## src/rtl/alu_sequencer_pkg.sv

```systemverilog
// Shared constants for the ALU sequencer: ALU opcodes, instruction opcodes,
// controller states and small decode helpers.
package alu_sequencer_pkg;

  localparam logic [3:0] ALUOP_ADD = 4'h0;
  localparam logic [3:0] ALUOP_SUB = 4'h1;
  localparam logic [3:0] ALUOP_PD1 = 4'h5;
  localparam logic [3:0] ALUOP_PD2 = 4'h6;

  localparam logic [3:0] OPC_NOP  = 4'h0;
  localparam logic [3:0] OPC_LDI  = 4'h1;
  localparam logic [3:0] OPC_MOV  = 4'h2;
  localparam logic [3:0] OPC_ADD  = 4'h3;
  localparam logic [3:0] OPC_SUB  = 4'h4;
  localparam logic [3:0] OPC_ADDI = 4'h5;
  localparam logic [3:0] OPC_SUBI = 4'h6;
  localparam logic [3:0] OPC_CMP  = 4'h7;
  localparam logic [3:0] OPC_JMP  = 4'h8;
  localparam logic [3:0] OPC_JZ   = 4'h9;
  localparam logic [3:0] OPC_JNZ  = 4'hA;
  localparam logic [3:0] OPC_JC   = 4'hB;
  localparam logic [3:0] OPC_JS   = 4'hC;
  localparam logic [3:0] OPC_JO   = 4'hD;
  localparam logic [3:0] OPC_OUT  = 4'hE;
  localparam logic [3:0] OPC_HALT = 4'hF;

  typedef enum logic [2:0] {
    ST_FETCH,
    ST_DECODE,
    ST_EXEC,
    ST_WB,
    ST_OUT,
    ST_HALT
  } state_e;

  typedef struct packed {
    logic [3:0] opc;
    logic [1:0] rd;
    logic [1:0] rs;
    logic [7:0] imm;
  } instr_t;

  typedef struct packed {
    logic z;
    logic s;
    logic c;
    logic ov;
  } flags_t;

  function automatic logic jcc_taken(input logic [3:0] opc, input flags_t f);
    case (opc)
      OPC_JZ:  return f.z;
      OPC_JNZ: return !f.z;
      OPC_JC:  return f.c;
      OPC_JS:  return f.s;
      OPC_JO:  return f.ov;
      default: return 1'b0;
    endcase
  endfunction

  function automatic logic [3:0] alu_op_of(input logic [3:0] opc);
    case (opc)
      OPC_LDI, OPC_MOV:           return ALUOP_PD2;
      OPC_ADD, OPC_ADDI:          return ALUOP_ADD;
      OPC_SUB, OPC_SUBI, OPC_CMP: return ALUOP_SUB;
      default:                    return ALUOP_PD1;
    endcase
  endfunction

  function automatic logic uses_imm(input logic [3:0] opc);
    return (opc == OPC_LDI) || (opc == OPC_ADDI) || (opc == OPC_SUBI);
  endfunction

  function automatic logic sets_flags(input logic [3:0] opc);
    return (opc == OPC_ADD) || (opc == OPC_SUB) || (opc == OPC_ADDI) ||
           (opc == OPC_SUBI) || (opc == OPC_CMP);
  endfunction

endpackage

```

## src/rtl/alu_sequencer_regfile_4x8.sv

```systemverilog
// 4 x 8-bit register file: two combinational read ports, one write port,
// asynchronous active-low reset to zero.
module regfile_4x8 (
  input  logic       clk,
  input  logic       rst_n,
  input  logic [1:0] ra_addr,
  output logic [7:0] ra_data,
  input  logic [1:0] rb_addr,
  output logic [7:0] rb_data,
  input  logic       we,
  input  logic [1:0] wa,
  input  logic [7:0] wd
);

  logic [7:0] regs_q [4];
  logic [7:0] regs_d [4];

  always_comb begin
    regs_d = regs_q;
    if (we) regs_d[wa] = wd;
  end

  always_ff @(posedge clk or negedge rst_n) begin
    if (!rst_n) begin
      for (int unsigned i = 0; i < 4; i++) regs_q[i] <= '0;
    end else begin
      regs_q <= regs_d;
    end
  end

  assign ra_data = regs_q[ra_addr];
  assign rb_data = regs_q[rb_addr];

endmodule

```

## src/rtl/alu_sequencer.sv

```systemverilog
// Fetch/decode/execute controller driving an external 8-bit ALU, with a
// 4x8 register file, conditional jumps on captured flags and an output port.
module alu_sequencer
  import alu_sequencer_pkg::*;
#(
  parameter logic [7:0] RESET_PC = 8'h00
) (
  input  logic        i_CLK,
  input  logic        i_RST_N,
  output logic [7:0]  o_IMemAddr,
  output logic        o_IMemReq,
  input  logic        i_IMemAck,
  input  logic [15:0] i_IMemData,
  output logic [3:0]  o_ALUOp,
  output logic [7:0]  o_ALUData1,
  output logic [7:0]  o_ALUData2,
  input  logic [7:0]  i_ALUResult,
  input  logic        i_Z,
  input  logic        i_S,
  input  logic        i_C,
  input  logic        i_OF,
  output logic [7:0]  o_OutData,
  output logic        o_OutValid,
  input  logic        i_OutReady,
  output logic        o_Halted
);

  state_e     state_q, state_d;
  logic [7:0] pc_q, pc_d;
  instr_t     ir_q, ir_d;
  flags_t     flags_q, flags_d;
  logic       req_q, req_d;
  logic [3:0] alu_op_q, alu_op_d;
  logic [7:0] alu_d1_q, alu_d1_d;
  logic [7:0] alu_d2_q, alu_d2_d;
  logic [7:0] out_data_q, out_data_d;
  logic       out_valid_q, out_valid_d;
  logic       halted_q, halted_d;

  logic [7:0] rd_data, rs_data;
  logic       rf_we;

  regfile_4x8 u_regfile (
    .clk     (i_CLK),
    .rst_n   (i_RST_N),
    .ra_addr (ir_q.rd),
    .ra_data (rd_data),
    .rb_addr (ir_q.rs),
    .rb_data (rs_data),
    .we      (rf_we),
    .wa      (ir_q.rd),
    .wd      (i_ALUResult)
  );

  always_comb begin
    state_d     = state_q;
    pc_d        = pc_q;
    ir_d        = ir_q;
    flags_d     = flags_q;
    req_d       = req_q;
    alu_op_d    = alu_op_q;
    alu_d1_d    = alu_d1_q;
    alu_d2_d    = alu_d2_q;
    out_data_d  = out_data_q;
    out_valid_d = out_valid_q;
    halted_d    = halted_q;
    rf_we       = 1'b0;

    // Every transition into FETCH raises req in the same edge, so the
    // request appears one cycle earlier than a separate request state would.
    case (state_q)
      ST_FETCH: begin
        req_d = 1'b1;
        if (req_q && i_IMemAck) begin
          ir_d    = i_IMemData;
          pc_d    = pc_q + 8'd1;
          req_d   = 1'b0;
          state_d = ST_DECODE;
        end
      end
      ST_DECODE: begin
        case (ir_q.opc)
          OPC_NOP, OPC_JMP, OPC_JZ, OPC_JNZ, OPC_JC, OPC_JS, OPC_JO: begin
            if ((ir_q.opc == OPC_JMP) || jcc_taken(ir_q.opc, flags_q)) pc_d = ir_q.imm;
            req_d   = 1'b1;
            state_d = ST_FETCH;
          end
          OPC_OUT: begin
            out_data_d  = rd_data;
            out_valid_d = 1'b1;
            state_d     = ST_OUT;
          end
          OPC_HALT: begin
            halted_d = 1'b1;
            state_d  = ST_HALT;
          end
          default: begin
            alu_op_d = alu_op_of(ir_q.opc);
            alu_d1_d = rd_data;
            alu_d2_d = uses_imm(ir_q.opc) ? ir_q.imm : rs_data;
            state_d  = ST_EXEC;
          end
        endcase
      end
      ST_EXEC: state_d = ST_WB;
      ST_WB: begin
        rf_we = (ir_q.opc != OPC_CMP);
        if (sets_flags(ir_q.opc)) flags_d = '{z: i_Z, s: i_S, c: i_C, ov: i_OF};
        req_d   = 1'b1;
        state_d = ST_FETCH;
      end
      ST_OUT: begin
        if (i_OutReady) begin
          out_valid_d = 1'b0;
          req_d       = 1'b1;
          state_d     = ST_FETCH;
        end
      end
      ST_HALT: state_d = ST_HALT;
      default: state_d = ST_FETCH;
    endcase
  end

  always_ff @(posedge i_CLK or negedge i_RST_N) begin
    if (!i_RST_N) begin
      state_q     <= ST_FETCH;
      pc_q        <= RESET_PC;
      ir_q        <= '0;
      flags_q     <= '0;
      req_q       <= 1'b0;
      alu_op_q    <= ALUOP_PD1;
      alu_d1_q    <= '0;
      alu_d2_q    <= '0;
      out_data_q  <= '0;
      out_valid_q <= 1'b0;
      halted_q    <= 1'b0;
    end else begin
      state_q     <= state_d;
      pc_q        <= pc_d;
      ir_q        <= ir_d;
      flags_q     <= flags_d;
      req_q       <= req_d;
      alu_op_q    <= alu_op_d;
      alu_d1_q    <= alu_d1_d;
      alu_d2_q    <= alu_d2_d;
      out_data_q  <= out_data_d;
      out_valid_q <= out_valid_d;
      halted_q    <= halted_d;
    end
  end

  assign o_IMemAddr = pc_q;
  assign o_IMemReq  = req_q;
  assign o_ALUOp    = alu_op_q;
  assign o_ALUData1 = alu_d1_q;
  assign o_ALUData2 = alu_d2_q;
  assign o_OutData  = out_data_q;
  assign o_OutValid = out_valid_q;
  assign o_Halted   = halted_q;

endmodule
```

## config.mk

```make
export PLATFORM = ihp-sg13g2
export DESIGN_NAME = alu_sequencer
export DESIGN_NICKNAME = d
export VERILOG_FILES = /design/src/rtl/alu_sequencer_pkg.sv /design/src/rtl/alu_sequencer_regfile_4x8.sv /design/src/rtl/alu_sequencer.sv
export SDC_FILE = /design/constraint.sdc
export NUM_CORES = 1
export LEC_CHECK = 0
export BUFFER_PORTS_ARGS = -buffer_cell sg13g2_buf_1
export CORE_ASPECT_RATIO = 1.1
export CORE_MARGIN = 30
export CORE_UTILIZATION = 32
export CTS_CLUSTER_DIAMETER = 150
export DETAILED_ROUTE_END_ITERATION = 10
export GPL_TIMING_DRIVEN = 0
export HOLD_SLACK_MARGIN = 0.08
export PLACE_DENSITY = 0.52
export RECOVER_POWER = 25
export SYNTH_ARGS = -nofsm -noshare
export SYNTH_HDL_FRONTEND = slang
export SYNTH_SLANG_ARGS = --single-unit
```

## constraint.sdc

```tcl
create_clock -name i_CLK -period 1.2 [get_ports i_CLK]
set_input_delay 0.24 -clock i_CLK [delete_from_list [all_inputs] [get_ports i_CLK]]
set_output_delay 0.24 -clock i_CLK [all_outputs]
set_load 0.02 [all_outputs]
```

==> impl_metrics.env <==
export IMPL_outcome="finished with violations"
export IMPL_violations="fanout limit"
export IMPL_num_vias=3036
export IMPL_setup_viol=0
export IMPL_h_tree_depth=4
export IMPL_crit_path_top_delay_cell="dfrbpq_1"
export IMPL_crit_buf_inv=2
export IMPL_drt_pass1_iterations=4
export IMPL_multiInputGateArea_sq_mm=0.003206
export IMPL_whs_ns=0.1066
export IMPL_drv_fanout=1
export IMPL_maxSlewHeadroom_pct=90.14
export IMPL_antenna_cells=0
export IMPL_antenna_found_initial=0
export IMPL_synthesis_nets=369
export IMPL_avgSynthCellArea_sq_um=24.22
export IMPL_crit_chain="buf_8 > nand3b_1 > a21oi_2 > nor2b_2 > nor2b_2 > buf_8 > mux2_1"
export IMPL_critPathLaunch="state_q[0]$_DFFE_PN0P_"
export IMPL_ir_drop_mv=16.76
export IMPL_worstRegToRegCells=7
export IMPL_power_mw=7.230
export IMPL_hp_class="input pin to flop"
export IMPL_ys_seq_elements=93
export IMPL_synthDistinctLibCells=33
export IMPL_nFillCells=1516
export IMPL_io_pins=71
export IMPL_wl_per_cell_um=37.57
export IMPL_max_freq_ghz=0.8399
export IMPL_ys_seq_area_share_pct=55.81
export IMPL_reg2reg_to="u_regfile.regs_q[29]$_DFFE_PN0P_"
export IMPL_hold_violations=0
export IMPL_grt_pass1_vias=3346
export IMPL_syn_to_final_growth_pct=23.23
export IMPL_synthCells=337
export IMPL_clk_path_buf_depth=2
export IMPL_worst_path_max_fanout=8
export IMPL_wl_mm=17.81
export IMPL_clock_sinks=93
export IMPL_dieArea_sq_mm=0.04830
export IMPL_arrival_ns=1.37
export IMPL_synth_cell_area_sq_mm=0.008163
export IMPL_hpwl_mm=13.61
export IMPL_drive_above_1_share_pct=14.98
export IMPL_dpl_cell_area_sq_mm=0.008860
export IMPL_p_leak_nw=1023
export IMPL_grtUsageTotal_pct=5.047
export IMPL_grt_overflow=0
export IMPL_grt_pass1_wl_mm=26.28
export IMPL_start_util_pct=32.36
export IMPL_path_clk_slew_ns=0.03
export IMPL_tns_ns=0
export IMPL_die_x_um=212.3
export IMPL_row_count=44
export IMPL_seqCellArea_sq_mm=0.004561
export IMPL_first_iter_violations=109
export IMPL_drc=0
export IMPL_setup_slack_ns=0.009414
export IMPL_cts_tree="built"
export IMPL_via_per_inst=6.405
export IMPL_end_kind="flop"
export IMPL_r2r_start="state_q[0]$_DFFE_PN0P_"
export IMPL_max_stage_delay_ns=0.19
export IMPL_nets=505
export IMPL_worst_pin_slew_ns=0.2472
export IMPL_p_per_area_mw_per_mm2=718.7
export IMPL_clock_latency_ns=0.30
export IMPL_cp_endpoint="u_regfile.regs_q[29]$_DFFE_PN0P_"
export IMPL_place_congestion=0.5120
export IMPL_synth_flop_cell="dfrbpq_1"
export IMPL_period_share_pct=99.22
export IMPL_grt_start_max_net_pins=17
export IMPL_die_y_um=227.5
export IMPL_stdcell_count=474
export IMPL_dp_cells=433
export IMPL_critPathTopFamily="simple AND/OR/NAND/NOR gates"
export IMPL_numCtsBuffers=17
export IMPL_r2r_slack_ns=0.009
export IMPL_num_tap_cells=0
export IMPL_timing_final_crit_period_ns=1.191
export IMPL_rsz0062_at_grt="yes"
export IMPL_startpoint_type="flop"
export IMPL_crit_required_ns=1.38
export IMPL_core_area_sq_mm=0.02523
export IMPL_place_ws_ns=-0.5190
export IMPL_post_route_util_pct=39.87
export IMPL_portBuffers=69
export IMPL_stdcell_area_sq_mm=0.01006
export IMPL_skew_ns=0.003567
export IMPL_cts_root_buf="buf_8"
export IMPL_drv_cap=0
export IMPL_slew_violations=0
export IMPL_ys_warn_count=1
export IMPL_drtAntennaViolNets=0
export IMPL_cp_depth=7
export IMPL_critPathKind="flop to flop"
[worst register-to-register path: stages (launching register included)]
cell	delay [ns]
dfrbpq_1	0.19
buf_8	0.08
nand3b_1	0.13
a21oi_2	0.14
nor2b_2	0.15
nor2b_2	0.12
buf_8	0.11
mux2_1	0.16
[layout make-up]
cell class | count | share of cell area [%]
plain buffers | 23 | 3.608
tie cells | 1 | 0.07215
multi-input cells | 205 | 31.87
repair buffers | 119 | 10.79
inverters | 13 | 0.7035
clock inverters | 3 | 0.1623
flip-flops and latches | 93 | 45.35
clock buffers | 17 | 7.450
[layout by cell type (no fill, tap or decap), drive strengths merged, types with 9 or more instances in the layout]
master	count
nand3	12
dfrbpq	93
o21ai	17
a21oi	10
nand2	13
buf	157
mux2	83
nor3	9
mux4	16
inv	16
[state kept, by name, summed over array words and instances, names as in the netlist, 3 cells and up]
name,count
flags_q,4
o_IMemAddr,8
u_regfile.regs_q,32
o_OutData,8
state_q,3
o_ALUData2,8
ir_q,16
o_ALUData1,8
o_ALUOp,3
[cell families (layout without fill, tap and decap cells)]
kind of cell / Yosys count / count (layout) / synth area share (%)
AO/OA/AOI/OAI: 37 / 37 / 4.577
multiplexers: 99 / 99 / 25.92
AND/OR/NAND/NOR: 69 / 69 / 8.535
buffers and inverters: 38 / 175 / 5.068
flip-flops: 93 / 93 / 55.81
other: 1 / 1 / 0.08891
[repair_timing]
| item | CTS | global route |
|---|---|---|
| endpoints found under the hold margin | 2 | 0 |
| setup buffers | 10 | 12 |
| hold buffers | 2 | 0 |
| endpoints found under the setup margin | 79 | 75 |
| gates resized for setup | 26 | 24 |
| pin swaps | 2 | 8 |
[worst min path at each step]
| stage | startpoint | endpoint | depth (start not counted) |
|---|---|---|---|
| 6_report | i_IMemData[15] | ir_q[15]$_DFFE_PN0P_ | 3 |
| 3_5_place_dp | o_Halted$_DFFE_PN0P_ | o_Halted$_DFFE_PN0P_ | 1 |
| 5_1_grt | i_OutReady | o_OutValid$_DFFE_PN0P_ | 2 |
| 2_1_floorplan | o_ALUOp[0]$_DFFE_PN1P_ | o_ALUOp[0]$_DFFE_PN1P_ | 2 |
| 4_1_cts | i_IMemData[15] | ir_q[15]$_DFFE_PN0P_ | 3 |
| 3_3_place_gp | o_Halted$_DFFE_PN0P_ | o_Halted$_DFFE_PN0P_ | 1 |
[report_power, final]
group	switching [mW]	internal (mW)
clock network	0.935	2.00
registers	0.0191	4.16
logic	0.0679	0.0443
total	1.02	6.21
[routing by layer]
metal	up-vias	GRT usage, %	wire length, um
Metal1	1597	-	-
Metal5	-	0	0
Metal4	0	0	61
Metal3	14	8.331	8073
Metal2	1425	12.27	9671
[cell usage after synthesis, types with 7 or more instances]
cell type  count  area (sq um)
dfrbpq_1      93          4556
mux2_1        83          1506
o21ai_1       17         154.2
mux4_1        16         609.6
inv_1         13         70.76
nand2_1       12         87.09
nand3_1       12         108.9
a21oi_1        9         81.65
buf_2          7         63.50
buf_4          7         101.6
nor2_1         7         50.80
Power figures use the tool's default switching activity.
